### config.mk
export PLATFORM = ihp-sg13g2
export DESIGN_NAME = latency_aligned_driver_flat
export DESIGN_NICKNAME = d
export VERILOG_FILES = /design/src/rtl/latency_aligned_driver_if.sv /design/src/rtl/latency_aligned_driver.sv /design/src/flat_wrapper.sv
export SDC_FILE = /design/constraint.sdc
export NUM_CORES = 1
export LEC_CHECK = 0
export ABC_AREA = 1
export BUFFER_PORTS_ARGS = -buffer_cell sg13g2_buf_2
export CORE_MARGIN = 25
export CORE_UTILIZATION = 54
export DETAILED_ROUTE_END_ITERATION = 8
export GPL_ROUTABILITY_DRIVEN = 0
export PLACE_DENSITY = 0.82
export SLEW_MARGIN = 20
export SYNTH_ARGS = -nofsm -noshare
export SYNTH_HDL_FRONTEND = slang
export SYNTH_SLANG_ARGS = --single-unit
### constraint.sdc
create_clock -name clk_dut -period 0.93 [get_ports clk_dut]
set_input_delay 0.093 -clock clk_dut [delete_from_list [all_inputs] [get_ports clk_dut]]
set_output_delay 0.093 -clock clk_dut [all_outputs]
set_load 0.01 [all_outputs]
### src/rtl/latency_aligned_driver_if.sv
// Bus between the latency-aligned operand driver, the DUT-side harness and the monitor.
// o_aligned_valid qualifies o_drive_delayed_*; there is no ready, since the monitor samples every cycle.
interface latency_aligned_driver_if #(
    parameter int WIDTH = 32
);
    logic             i_recal;
    logic [WIDTH-1:0] i_rand_a;
    logic [WIDTH-1:0] i_rand_b;
    logic [WIDTH-1:0] i_dut_out;
    logic [WIDTH-1:0] o_drive_a;
    logic [WIDTH-1:0] o_drive_b;
    logic [WIDTH-1:0] o_drive_delayed_a;
    logic [WIDTH-1:0] o_drive_delayed_b;
    logic [31:0]      o_dut_delay;
    logic             o_cal_done;
    logic             o_cal_error;
    logic             o_aligned_valid;
    logic [4:0]       dbg_state;

    modport master (
        input  i_recal, i_rand_a, i_rand_b, i_dut_out,
        output o_drive_a, o_drive_b, o_drive_delayed_a, o_drive_delayed_b,
        output o_dut_delay, o_cal_done, o_cal_error, o_aligned_valid, dbg_state
    );

    modport slave (
        output i_recal, i_rand_a, i_rand_b, i_dut_out,
        input  o_drive_a, o_drive_b, o_drive_delayed_a, o_drive_delayed_b,
        input  o_dut_delay, o_cal_done, o_cal_error, o_aligned_valid, dbg_state
    );
endinterface

### src/rtl/latency_aligned_driver.sv
// Drives LFSR operands into the DUT, measures its pipeline latency with one zero marker,
// and re-aligns the operands to that latency through a selectable-tap delay line.
module latency_aligned_driver #(
    parameter int WIDTH   = 32,
    parameter int ARM_W   = 4,
    parameter int MAX_LAT = 15
) (
    input logic clk_dut,
    input logic reset,
    latency_aligned_driver_if.master bus
);
    localparam int LAT_W = (MAX_LAT < 1) ? 1 : $clog2(MAX_LAT + 1);

    localparam logic [4:0] S_IDLE  = 5'b00001;
    localparam logic [4:0] S_ARM   = 5'b00010;
    localparam logic [4:0] S_COUNT = 5'b00100;
    localparam logic [4:0] S_DONE  = 5'b01000;
    localparam logic [4:0] S_ERROR = 5'b10000;

    localparam logic [LAT_W-1:0] LAT_MAX = LAT_W'(MAX_LAT);

    logic [4:0]       state, state_nxt;
    logic [ARM_W-1:0] arm_cnt;
    logic [LAT_W-1:0] lat, lat_nxt;
    logic [LAT_W-1:0] l_q, l_nxt;
    logic             marker;
    logic             dut_zero;
    logic             in_done;

    // tap_*[0] is the drive register itself; tap_*[n] is the drive value n cycles ago.
    logic [WIDTH-1:0] tap_a [0:MAX_LAT];
    logic [WIDTH-1:0] tap_b [0:MAX_LAT];

    assign marker   = (state == S_ARM) && (&arm_cnt);
    assign dut_zero = (bus.i_dut_out == '0);
    assign in_done  = (state == S_DONE);

    always_comb begin
        state_nxt = state;
        lat_nxt   = lat;
        l_nxt     = l_q;
        if (bus.i_recal) begin
            state_nxt = S_IDLE;
            lat_nxt   = '0;
            l_nxt     = '0;
        end else begin
            case (state)
                S_IDLE: begin
                    if (!dut_zero) state_nxt = S_ARM;
                end
                S_ARM: begin
                    lat_nxt = '0;
                    if (&arm_cnt) state_nxt = S_COUNT;
                end
                S_COUNT: begin
                    // A zero on the last countable cycle still counts as a hit.
                    if (dut_zero) begin
                        state_nxt = S_DONE;
                        l_nxt     = lat;
                    end else if (lat == LAT_MAX) begin
                        state_nxt = S_ERROR;
                    end else begin
                        lat_nxt = lat + LAT_W'(1);
                    end
                end
                S_DONE:  state_nxt = S_DONE;
                S_ERROR: state_nxt = S_ERROR;
                default: state_nxt = S_IDLE;
            endcase
        end
    end

    always_ff @(posedge clk_dut) begin
        if (reset) begin
            state   <= S_IDLE;
            arm_cnt <= '0;
            lat     <= '0;
            l_q     <= '0;
            for (int n = 0; n <= MAX_LAT; n++) begin
                tap_a[n] <= '0;
                tap_b[n] <= '0;
            end
        end else begin
            state   <= state_nxt;
            arm_cnt <= arm_cnt + ARM_W'(1);
            lat     <= lat_nxt;
            l_q     <= l_nxt;
            tap_a[0] <= marker ? '0 : bus.i_rand_a;
            tap_b[0] <= marker ? '0 : bus.i_rand_b;
            for (int n = 1; n <= MAX_LAT; n++) begin
                tap_a[n] <= tap_a[n-1];
                tap_b[n] <= tap_b[n-1];
            end
        end
    end

    assign bus.o_drive_a         = tap_a[0];
    assign bus.o_drive_b         = tap_b[0];
    assign bus.o_drive_delayed_a = in_done ? tap_a[l_q] : '0;
    assign bus.o_drive_delayed_b = in_done ? tap_b[l_q] : '0;
    assign bus.o_dut_delay       = in_done ? 32'(l_q) : 32'hFFFF_FFFF;
    assign bus.o_cal_done        = in_done;
    assign bus.o_cal_error       = (state == S_ERROR);
    assign bus.o_aligned_valid   = in_done;
    assign bus.dbg_state         = state;
endmodule

### src/flat_wrapper.sv
// flat-port wrapper written by rule: the top's interface ports become plain ports
module latency_aligned_driver_flat 
#(
    parameter int WIDTH   = 32,
    parameter int ARM_W   = 4,
    parameter int MAX_LAT = 15
)
  (clk_dut, reset, bus_i_recal, bus_i_rand_a, bus_i_rand_b, bus_i_dut_out, bus_o_drive_a, bus_o_drive_b, bus_o_drive_delayed_a, bus_o_drive_delayed_b, bus_o_dut_delay, bus_o_cal_done, bus_o_cal_error, bus_o_aligned_valid, bus_dbg_state);
  latency_aligned_driver_if #(.WIDTH(WIDTH)) bus_i ();
  input logic clk_dut;
  input logic reset;
  input wire logic [$bits(bus_i.i_recal)-1:0] bus_i_recal;
  input wire logic [$bits(bus_i.i_rand_a)-1:0] bus_i_rand_a;
  input wire logic [$bits(bus_i.i_rand_b)-1:0] bus_i_rand_b;
  input wire logic [$bits(bus_i.i_dut_out)-1:0] bus_i_dut_out;
  output wire logic [$bits(bus_i.o_drive_a)-1:0] bus_o_drive_a;
  output wire logic [$bits(bus_i.o_drive_b)-1:0] bus_o_drive_b;
  output wire logic [$bits(bus_i.o_drive_delayed_a)-1:0] bus_o_drive_delayed_a;
  output wire logic [$bits(bus_i.o_drive_delayed_b)-1:0] bus_o_drive_delayed_b;
  output wire logic [$bits(bus_i.o_dut_delay)-1:0] bus_o_dut_delay;
  output wire logic [$bits(bus_i.o_cal_done)-1:0] bus_o_cal_done;
  output wire logic [$bits(bus_i.o_cal_error)-1:0] bus_o_cal_error;
  output wire logic [$bits(bus_i.o_aligned_valid)-1:0] bus_o_aligned_valid;
  output wire logic [$bits(bus_i.dbg_state)-1:0] bus_dbg_state;
  assign bus_i.i_recal = bus_i_recal;
  assign bus_i.i_rand_a = bus_i_rand_a;
  assign bus_i.i_rand_b = bus_i_rand_b;
  assign bus_i.i_dut_out = bus_i_dut_out;
  assign bus_o_drive_a = bus_i.o_drive_a;
  assign bus_o_drive_b = bus_i.o_drive_b;
  assign bus_o_drive_delayed_a = bus_i.o_drive_delayed_a;
  assign bus_o_drive_delayed_b = bus_i.o_drive_delayed_b;
  assign bus_o_dut_delay = bus_i.o_dut_delay;
  assign bus_o_cal_done = bus_i.o_cal_done;
  assign bus_o_cal_error = bus_i.o_cal_error;
  assign bus_o_aligned_valid = bus_i.o_aligned_valid;
  assign bus_dbg_state = bus_i.dbg_state;
  latency_aligned_driver #(.WIDTH(WIDTH), .ARM_W(ARM_W), .MAX_LAT(MAX_LAT)) u_core (.clk_dut(clk_dut), .reset(reset), .bus(bus_i));
endmodule
==> qor.txt, run 1 <==
run status -> complete, but fails checks
failing checks -> max-fanout violations, negative setup slack
RSZ-0062 raised after global routing -> yes
Slew Limit Fails -> 0
Detail Route Antenna Nets -> 0
CTS H-tree lvls -> 5
Worst Skew -> 0.01394 ns
most frequent cells in the layout -> 1045 x tiehi, 1006 x dfrbpq_1, 541 x nor2_1
Main synth FF type -> dfrbpq_1
number of CTS-inserted buffers -> 180
Worst Setup End Kind -> output pin
CTS tree -> built
Final Hold Vio Count -> 0
dpl cell area -> 96710 um^2
Compound-Gate Fraction of Synth Area -> 0.1242
initial antenna violation count -> 0
DR WL/cell -> 32.87 um
Worst Path Max Fanout -> 7
Post-Synthesis Cell Area -> 80270 um^2
global-route wire length before repair -> 282200 um
DRT Pass-1 Iters -> 5
I/O pins -> 267
DRC -> 0
crit path buf inv count -> 5
Max IR drop VDD -> 33710 uV
Clock Sinks -> 1045
clk slew on worst S/H paths -> 0.03 ns
CP arrival -> 1.80 ns
Syn Inst Count -> 4557
mux share of post-synthesis cell area -> 0
Req. time, crit path -> 0.84 ns
total grt overflow -> 0
Skew-Pair Late Insertion Delay -> 0.41 ns
switching fraction of total power -> 0.1526
Synth Register Bits -> 1045
Mean Syn Cell Area -> 17.62 um^2
Initial Util -> 0.5462
CTS Buffer Depth -> 4
die height -> 435.6 um
Slew HR -> 0.9016
Root Buffer Master -> buf_16
Taps Inserted -> 0
hold_ws -> 0.08848 ns
die width -> 435.6 um
WL final -> 216800 um
final period utilization -> 2.033
count of unique library cells instantiated by Yosys -> 25
drt via density -> 6.135
Final Instance Area -> 114400 um^2
Hold/Removal Path Class -> input pin to register
most common cell after layout, fill and taps aside -> tiehi
share of layout cells above drive strength 1 -> 0.2116
simple-gate share of the synthesized area -> 0.1587
final setup margin -> -0.9605 ns
Leak -> 3263 nW
most used cell, CP -> buf_16
Final Critical Period -> 1.890 ns
Worst path slowest cell -> dfrbpq_2
total track usage -> 0.1245
switching power -> 16.45 mW
largest net degree at the start of global routing -> 17
DR vias -> 40470
Port Buffer Count -> 266
Worst-Margin Slew -> 0.2468 ns
vias in the first global route -> 37700
max frequency -> 529.0 MHz
Synth-to-Final Area Change -> 42.54%
CP top delay family -> buffers and inverters
Seq pwr share -> 0.572
Seq/Total Area, Yosys -> 0.6377
share of power burned in the clock network -> 0.401
largest family of logic cells by synthesized area -> simple AND/OR/NAND/NOR gates
Final setup viols -> 181
XOR/XNOR share of the synthesized area -> 0.0003616
CP peak stage delay -> 0.25 ns
number of core rows -> 101
internal power component -> 91.36 mW
DP HPWL -> 116700 um
max-fanout violation count -> 1
CP Class -> register to output pin
Placeable Area -> 147000 um^2
final net count -> 6694
Antenna diodes -> 0
CP startpoint kind -> register
warnings from Yosys -> 1
Max-Cap Viols -> 0
drt initial violations -> 3627
Logic pwr share -> 0.027
Cell Pwr Density -> 942.3 nW/um^2
die area -> 189700 um^2
worst path cell trace -> buf_16 -> buf_16 -> buf_16 -> buf_2 -> a21oi_1 -> o21ai_1 -> nand3_1 -> nand3_1 -> a21oi_2 -> buf_2
==> stage by stage <==
| stage | cells | worst slack (ns) | setup TNS, ns | power [mW] | util |
|---|---|---|---|---|---|
| after floorplan | 5601 | -0.04301 | -3.079 | 63.26 | - |
| after global placement | 6216 | -0.4072 | -38.18 | 64.13 | 0.6571 |
| after detailed placement | 6235 | -0.9037 | -59.48 | 64.18 | 0.6580 |
| after CTS | 6540 | -0.8733 | -89.15 | 106.7 | 0.7542 |
| after global routing | 6597 | -1.113 | -118.41 | 109.6 | 0.7785 |
| final | 6597 | -0.9605 | -98.14 | 107.8 | 0.7785 |
==> worst paths after layout <==
kind | from | end | slack (ns) | depth (start not counted)
setup / recovery | register | bus_o_drive_delayed_a[23] | -0.96 | 10
hold / removal | reset | u_core.bus.dbg_state[3]$_SDFFE_PP0P_ | 0.09 | 4
setup reg to reg | u_core.bus.dbg_state[1]$_SDFFE_PP0P_ | u_core.lat[2]$_SDFFE_PP0P_ | -0.46 | 11
hold reg to reg | u_core.tap_b[6][28]$_SDFF_PP0_ | u_core.tap_b[7][28]$_SDFF_PP0_ | 0.26 | 2
==> routing by layer <==
layer / vias up / wire length (um) / track usage
Metal5: - / 189 / 0
Metal1: 18570 / - / -
Metal2: 19120 / 112500 / 0.3274
Metal3: 2757 / 80900 / 0.1743
Metal4: 31 / 23230 / 0.01257
==> timing repair <==
action | 4_1_cts | 5_1_grt
endpoints found under the setup margin | 201 | 217
endpoints found under the hold margin | 78 | 0
pin swaps | 231 | 267
setup buffers | 62 | 83
hold buffers | 68 | 0
resized for setup | 496 | 406
==> cell families (layout without fill, tap and decap cells) <==
| logic type | after synthesis | in the layout |
|---|---|---|
| flip-flops | 1045 | 1045 |
| other | 1 | 1045 |
| XOR/XNOR | 2 | 2 |
| AND/OR/NAND/NOR | 1505 | 1505 |
| buffers and inverters | 906 | 1902 |
| AO/OA/AOI/OAI | 1098 | 1098 |
==> final cells by class <==
class,instances,area (um^2)
sequential,1045,51260
fill,4709,32550
multi-input combinational,2605,24330
timing repair buffer,1183,19970
clock buffer,184,8324
tie,1045,7584
inverter,535,2950
==> worst reg2reg max path: cells and delay by family (launching register included) <==
| family | cells | stage delay [ns] |
|---|---|---|
| flops | 1 | 0.20 |
| simple gates | 8 | 0.73 |
| buf+inv | 3 | 0.34 |
==> cell usage after synthesis (all sizes together), types with 3 or more instances <==
master,instances,area (um^2)
nand2b,7,68.95
nor3,10,119.8
a22oi,3,32.55
nor2b,520,4754
o21ai,512,4645
nand2,25,196.0
dfrbpq,1045,51190
buf,371,3420
a21oi,583,5289
nor2,553,4050
nand3,387,3511
inv,535,2921
==> power by group through the flow <==
stage               clock (mW)  sequential (mW)  combinational, mW
finish                    43.3             61.6               2.94
global route              44.8             61.6               3.17
CTS                       42.7             61.6               2.43
detailed placement           0             62.0               2.14
global placement             0             62.0               2.10
floorplan                    0             62.0               1.26
==> registers in the layout, indices dropped and copies added, names as in the netlist, named ones only <==
register and cells:
u_core.tap_a 512, u_core.bus.dbg_state 5, u_core.lat 4, u_core.l_q 4
u_core.tap_b 512, u_core.arm_cnt 4
(Power assumes the default switching activity.)
==> inputs of run 2 (changes only) <==
- CORE_UTILIZATION: 54 -> 55
- CTS_BUF_LIST: default -> sg13g2_buf_8
- PLACE_DENSITY: 0.82 -> 0.84
==> run 2 against run 1 <==
Net effect:
- the flow still finishes with violations (max-fanout violations, negative setup slack)
- register-to-register slack better by 0.11 ns
- cell count fell by 0.70%
- sequential power about the same
- combinational power is essentially flat
- utilization shrank 2.6 points
- clock skew rose by 0.0063 ns
- fmax fell by 6.0%
- critical path type unchanged
- worst hold slack better by 0.060 ns
- total power is 16% lower
- die area shrank 1.6%
- clock power shrank 39%
==> qor.txt, run 2 (synthesized netlist as in run 1, its figures left out) <==
run status -> complete, but fails checks
failing checks -> max-fanout violations, negative setup slack
die area -> 186700 um^2 (-1.6%)
Skew-Pair Late Insertion Delay -> 0.46 ns (+0.05 ns)
final non-filler cell total -> 6551 (-0.70%)
Final Hold Vio Count -> 0 (unchanged)
CP startpoint kind -> register
initial antenna violation count -> 1 (+1)
Worst Skew -> 0.02025 ns (+0.006310 ns)
Clock Sinks -> 1045 (unchanged)
Worst Setup End Kind -> output pin
Taps Inserted -> 0 (unchanged)
DRC -> 0 (unchanged)
crit path to -> bus_o_drive_delayed_a[23]
Worst Path Max Fanout -> 7 (unchanged)
max frequency -> 497.1 MHz (-6.0%)
DP HPWL -> 117400 um (+0.55%)
worst hold stages -> 9 (+5)
Synth-to-Final Area Change -> 35.02%
Final Critical Period -> 2.012 ns (+0.1213 ns)
Hold/Removal Path Class -> input pin to register
Hold Crit Start -> bus_i_dut_out[5]
global-route wire length before repair -> 274900 um (-2.6%)
Worst R2R End -> u_core.lat[1]$_SDFFE_PP0P_
DR vias -> 38720 (-4.3%)
hold_ws -> 0.1489 ns (+0.06045 ns)
Req. time, crit path -> 0.84 ns (about the same)
Max-Cap Viols -> 0 (unchanged)
Worst-Margin Slew -> 0.2193 ns (-0.02750 ns)
vias in the first global route -> 37030 (-1.8%)
drt initial violations -> 3318 (-8.5%)
Slew HR -> 0.9126 (+0.01097)
final setup margin -> -1.082 ns (-0.1213 ns)
DR WL/cell -> 30.58 um (-6.9%)
Slew Limit Fails -> 0 (unchanged)
number of CTS-inserted buffers -> 180 (unchanged)
Cell Pwr Density -> 840.0 nW/um^2 (-11%)
Port Buffer Count -> 266 (unchanged)
RSZ-0062 raised after global routing -> yes
I/O pins -> 267 (unchanged)
DRT Pass-1 Iters -> 5 (unchanged)
Root Buffer Master -> buf_8
most common cell after layout, fill and taps aside -> tiehi
Worst Reg-to-Reg Cells -> 10 (-1)
Initial Util -> 0.5572 (+0.01102)
flop2flop setup slack -> -0.35 ns (+0.11 ns)
Final setup viols -> 186 (+2.8%)
CTS tree -> built
CP Class -> register to output pin
RR Startpoint -> u_core.bus.dbg_state[4]$_SDFFE_PP0P_
DP Cell Count -> 6234 (-0.016%)
Antenna diodes -> 0 (unchanged)
pre-CTS setup slack -> -0.7831 ns (+0.1206 ns)
final net count -> 6648 (-0.69%)
drt via density -> 5.911 (-3.7%)
CTS Buffer Depth -> 4 (unchanged)
Max IR drop VDD -> 37790 uV (+12%)
share of layout cells above drive strength 1 -> 0.1943 (-0.01729)
WL final -> 200400 um (-7.6%)
most frequent cells in the layout -> 1045 x tiehi, 979 x dfrbpq_1, 540 x nor2_1
CP arrival -> 1.92 ns (+0.12 ns)
die width -> 432.0 um (-0.81%)
Placeable Area -> 144100 um^2 (-2.0%)
total grt overflow -> 0 (unchanged)
Leak -> 3219 nW (-1.3%)
CTS H-tree lvls -> 5 (unchanged)
final period utilization -> 2.163 (+0.1304)
number of core rows -> 100 (-0.99%)
largest net degree at the start of global routing -> 17 (unchanged)
Detail Route Antenna Nets -> 0 (unchanged)
die height -> 432.0 um (-0.81%)
clk slew on worst S/H paths -> 0.03 ns (about the same)
max-fanout violation count -> 1 (unchanged)
total track usage -> 0.1224 (-0.002128)
[run 2: cell types whose count changed in the layout (fill, tap and decap cells not counted), sizes merged]
cell | previous run | this run
dlygate4sd3 | 68 | 67
buf | 1299 | 1254
[run 2: power by group]
part	internal, mW	total [mW]	switching, mW
clock	14.6	26.6	12.0
sequential	61.3	61.5	0.213
combinational	1.27	2.94	1.67
[run 2: worst max-delay path: stages (launching register included)]
cell	delay (ns)
dfrbpq_2	0.20
buf_8	0.09
buf_16	0.08
buf_16	0.07
buf_16	0.08
buf_2	0.09
buf_8	0.09
a21oi_1	0.15
o21ai_1	0.15
nand3_1	0.11
nand3_1	0.14
a21oi_2	0.11
buf_8	0.10
[run 2: worst min path at each step]
stage,endpoint,slack [ns]
CTS,register,0.07
global placement,u_core.tap_b[0][13]$_SDFF_PP0_,0.24
floorplan,u_core.tap_a[0][10]$_SDFF_PP0_,0.18
finish,register,0.15
global route,u_core.tap_a[0][26]$_SDFF_PP0_,0.08
detailed placement,u_core.tap_a[0][10]$_SDFF_PP0_,0.25
[run 2: metal layers]
metal	track usage	wire length (um)
Metal2	0.3203	103700
Metal5	0	267
Metal3	0.1717	75150
Metal4	0.01345	21210
[run 2: repair_timing]
action	4_1_cts	5_1_grt
setup buffers	44	50
hold buffers	67	0
hold endpoints to repair	85	0
endpoints found under the setup margin	220	254
pin swaps	109	149
resized for setup	389	340
[run 2: area by class of cell]
| cell class | instances | area (um^2) |
|---|---|---|
| Sequential cell | 1045 | 51310 |
| Fill cell | 5221 | 35680 |
| Multi-Input combinational cell | 2605 | 23880 |
| Timing Repair Buffer | 1137 | 18300 |
| Tie cell | 1045 | 7584 |
| Clock buffer | 184 | 4340 |
| Inverter | 535 | 2965 |
[run 2: per-stage QoR]
step	total power [mW]	util	area, um^2	TNS [ns]
floorplan	63.26	-	88640	-3.079
global placement	64.14	0.6696	96470	-43.69
detailed placement	64.20	0.6704	96580	-52.98
CTS	89.96	0.7327	105600	-90.23
global route	92.74	0.7523	108400	-114.64
finish	91.04	0.7523	108400	-93.08
==> inputs of run 3 (changes only) <==
--- a/config.mk
+++ b/config.mk
@@ -7,6 +7,6 @@
 export LEC_CHECK = 0
-export ABC_AREA = 1
+export ABC_AREA = 0
 export BUFFER_PORTS_ARGS = -buffer_cell sg13g2_buf_2
 export CORE_MARGIN = 25
-export CORE_UTILIZATION = 55
+export CORE_UTILIZATION = 54
 export CTS_BUF_LIST = sg13g2_buf_8
@@ -14,3 +14,3 @@
 export GPL_ROUTABILITY_DRIVEN = 0
-export PLACE_DENSITY = 0.84
+export PLACE_DENSITY = 0.83
 export SLEW_MARGIN = 20
==> constraint.sdc (replaced) <==
create_clock -name clk_dut -period 0.93 [get_ports clk_dut]
set_input_delay 0.1395 -clock clk_dut [delete_from_list [all_inputs] [get_ports clk_dut]]
set_output_delay 0.1395 -clock clk_dut [all_outputs]
set_load 0.01 [all_outputs]
==> run 3 against run 2 <==
Net effect:
- the run still ends with max-fanout violations, negative setup slack unresolved
- clock skew down 0.0022 ns
- worst hold slack worse by 0.067 ns
- fmax up 11%
- non-clock buffer count down 218
- area after synthesis down 4.8%
- register-to-register slack worse by 0.11 ns
- global-route usage down 2.8 points
==> qor.txt, run 3 <==
CP startpoint kind -> register
number of CTS-inserted buffers -> 180 (unchanged)
fillcell total -> 5044 (-3.4%)
run status -> complete, but fails checks
Main synth FF type -> dfrbpq_1
RR Startpoint -> u_core.bus.dbg_state[1]$_SDFFE_PP0P_
CP peak stage delay -> 0.25 ns (+0.05 ns)
Req. time, crit path -> 0.79 ns (-0.05 ns)
Hold Crit Start -> reset
max frequency -> 550.2 MHz (+11%)
Metal3 WL -> 55200 um (-27%)
max-fanout violation count -> 1 (unchanged)
final core utilization -> 0.7228 (-0.02954)
busiest metal layer after global routing -> Metal2
CP Class -> register to output pin
DP Cell Count -> 4367 (-30%)
Max-Cap Viols -> 0 (unchanged)
Slew HR -> 0.9076 (-0.004967)
DR vias -> 25510 (-34%)
vias in the first global route -> 27080 (-27%)
Synth-to-Final Area Change -> 32.84%
Detail Route Antenna Nets -> 0 (unchanged)
Max IR drop VDD -> 16950 uV (-55%)
CP top delay family -> multiplexers
failing checks -> max-fanout violations, negative setup slack
GR Util Metal4 -> 0.001639 (-0.01181)
Placeable Area -> 140500 um^2 (-2.5%)
CTS tree -> built
final period utilization -> 1.954 (-0.2087)
count leader, synth -> dfrbpq_1
Setup TNS -> -102.73 ns (-9.657 ns)
final net count -> 4789 (-28%)
Worst path slowest cell -> mux4_1
Final Instance Area -> 101500 um^2 (-6.3%)
Cell Pwr Density -> 892.3 nW/um^2 (+6.2%)
Seq/Total Area, Yosys -> 0.6698 (+0.03210)
most frequent cells in the layout -> 1045 x tiehi, 980 x dfrbpq_1, 960 x nor2b_1
largest net degree at the start of global routing -> 17 (unchanged)
sequential cell area -> 51310 um^2 (about the same)
Slew Limit Fails -> 0 (unchanged)
global-route wire length before repair -> 203600 um (-26%)
Leak -> 3373 nW (+4.8%)
top cells by count, synth -> 1045 x dfrbpq_1, 962 x nor2b_1, 320 x mux4_1, 142 x buf_1, 129 x and2_1
Final Critical Period -> 1.818 ns (-0.1941 ns)
die width -> 426.2 um (-1.3%)
Skew-Pair Late Insertion Delay -> 0.45 ns (about the same)
Taps Inserted -> 0 (unchanged)
multi-input logic area -> 23050 um^2 (-3.5%)
Worst Setup End Kind -> output pin
die area -> 181700 um^2 (-2.7%)
WL final -> 143400 um (-28%)
share of layout cells above drive strength 1 -> 0.1894 (-0.004890)
drt via density -> 5.435 (-8.1%)
Initial Util -> 0.5441 (-0.01312)
RSZ-0062 raised after global routing -> yes
Worst Reg-to-Reg Cells -> 9 (-1)
final setup margin -> -0.8876 ns (+0.1941 ns)
Final setup viols -> 211 (+13%)
warnings from Yosys -> 1 (unchanged)
Metal4 WL -> 4077 um (-81%)
area leader, netlist -> dfrbpq_1
Clock Sinks -> 1045 (unchanged)
Worst path depth -> 7 (-5)
Root Buffer Master -> buf_8
total track usage -> 0.09401 (-0.02837)
worst path cell trace -> buf_8 -> buf_8 -> buf_16 -> mux4_1 -> mux4_1 -> and2_1 -> buf_2
Synth top area share -> 0.6698 (+0.03210)
Syn Inst Count -> 2783 (-39%)
count of unique library cells instantiated by Yosys -> 31 (+24%)
Hold/Removal Path Class -> input pin to register
I/O pins -> 267 (unchanged)
Worst Skew -> 0.01807 ns (-0.002179 ns)
most common cell after layout, fill and taps aside -> tiehi
Port Buffer Count -> 266 (unchanged)
total grt overflow -> 0 (unchanged)
CTS Buffer Depth -> 4 (unchanged)
crit path buf inv count -> 4 (-3)
number of core rows -> 99 (-1.0%)
synth top area cells -> dfrbpq_1 67%, mux4_1 16%, nor2b_1 11%
Routed Metal2 length -> 84110 um (-19%)
dpl cell area -> 91130 um^2 (-5.6%)
drt initial violations -> 1401 (-58%)
die height -> 426.2 um (-1.3%)
CP arrival -> 1.68 ns (-0.24 ns)
Synth Register Bits -> 1045 (unchanged)
DRC -> 0 (unchanged)
Metal3 GRT Util -> 0.1391 (-0.03257)
initial antenna violation count -> 0 (-1)
Final Hold Vio Count -> 0 (unchanged)
CTS H-tree lvls -> 5 (unchanged)
Worst-Margin Slew -> 0.2317 ns (+0.01245 ns)
DR WL/cell -> 30.55 um (-0.12%)
Mean Syn Cell Area -> 27.46 um^2 (+56%)
DRT Pass-1 Iters -> 5 (unchanged)
Post-Synthesis Cell Area -> 76430 um^2 (-4.8%)
Metal2 Use GR -> 0.2458 (-0.07450)
worst hold stages -> 3 (-6)
Worst Path Max Fanout -> 7 (unchanged)
final non-filler cell total -> 4694 (-28%)
DP HPWL -> 91650 um (-22%)
clk slew on worst S/H paths -> 0.03 ns (about the same)
==> run 3: changes by cell type after synthesis, sizes merged, moves of 6 or more <==
cell	previous run	this run
a21oi	583	5
nor2	553	7
inv	535	7
o21ai	512	13
nor2b	520	963
nand3	387	8
mux4	0	320
buf	371	238
and2	0	129
nand2	25	10
nor4	0	10
nor3	10	4
==> run 3: layer usage <==
metal   part of all wire  vias up
Metal5                 0        -
Metal4             0.028        2
Metal3              0.38      448
Metal2              0.59    11610
Metal1                 -    13450
==> run 3: final timing paths <==
kind / end / slack (ns)
worst max-delay path: bus_o_drive_delayed_a[30] / -0.89
worst min-delay path: u_core.tap_b[2][31]$_SDFF_PP0_ / 0.08
worst max register to register: register / -0.46
worst min register to register: u_core.tap_a[11][19]$_SDFF_PP0_ / 0.26
==> run 3: logic make-up after synthesis <==
group / count (synthesis) / synth area share
AND/OR/NAND/NOR: 1150 / 0.1386
multiplexers: 320 / 0.1595
flip-flops: 1045 / 0.6698
AO/OA/AOI/OAI: 19 / 0.002350
buffers and inverters: 245 / 0.02899
other: 1 / 0.00009496
XOR/XNOR: 3 / 0.0005698
==> run 3: repair_timing <==
item | CTS | global route
endpoints found under the setup margin | 248 | 249
hold buffers | 66 | 0
resized for setup | 243 | 233
setup buffers | 53 | 54
endpoints found under the hold margin | 68 | 0
pin swaps | 29 | 26
==> run 3: area by class of cell <==
class / count / area share
diodes: 1 / 0.00005361
clock inverters: 2 / 0.0001251
inverters: 7 / 0.0005183
multi-input cells: 1492 / 0.2270
tie cells: 1045 / 0.07470
repair buffers: 919 / 0.1497
flip-flops and latches: 1045 / 0.5054
clock buffers: 183 / 0.04252
==> run 3: report_power, final <==
group          total [mW]  internal (mW)  switching, mW
clock network        25.9           14.5           11.4
registers            61.5           61.3          0.214
logic                3.14           1.58           1.56
==> run 3: stage by stage <==
step / total power [mW] / worst slack, ns / hold slack, ns
final: 90.59 / -0.8876 / 0.08200
after global routing: 92.72 / -1.050 / 0.02238
after CTS: 89.97 / -0.9438 / 0.02472
after detailed placement: 64.33 / -0.6884 / 0.2603
after global placement: 64.28 / -0.5210 / 0.2566
after floorplan: 63.39 / -0.2143 / 0.2260
==> run 3: worst register-to-register path, stage delays in order (launching register included) <==
cell and delay, ns:
dfrbpq_2 0.21, buf_1 0.09, nor3_2 0.14, buf_2 0.12, nand3_1 0.11, nor3_2 0.17, buf_1 0.13, buf_1 0.08
nand3_1 0.07, o21ai_1 0.09
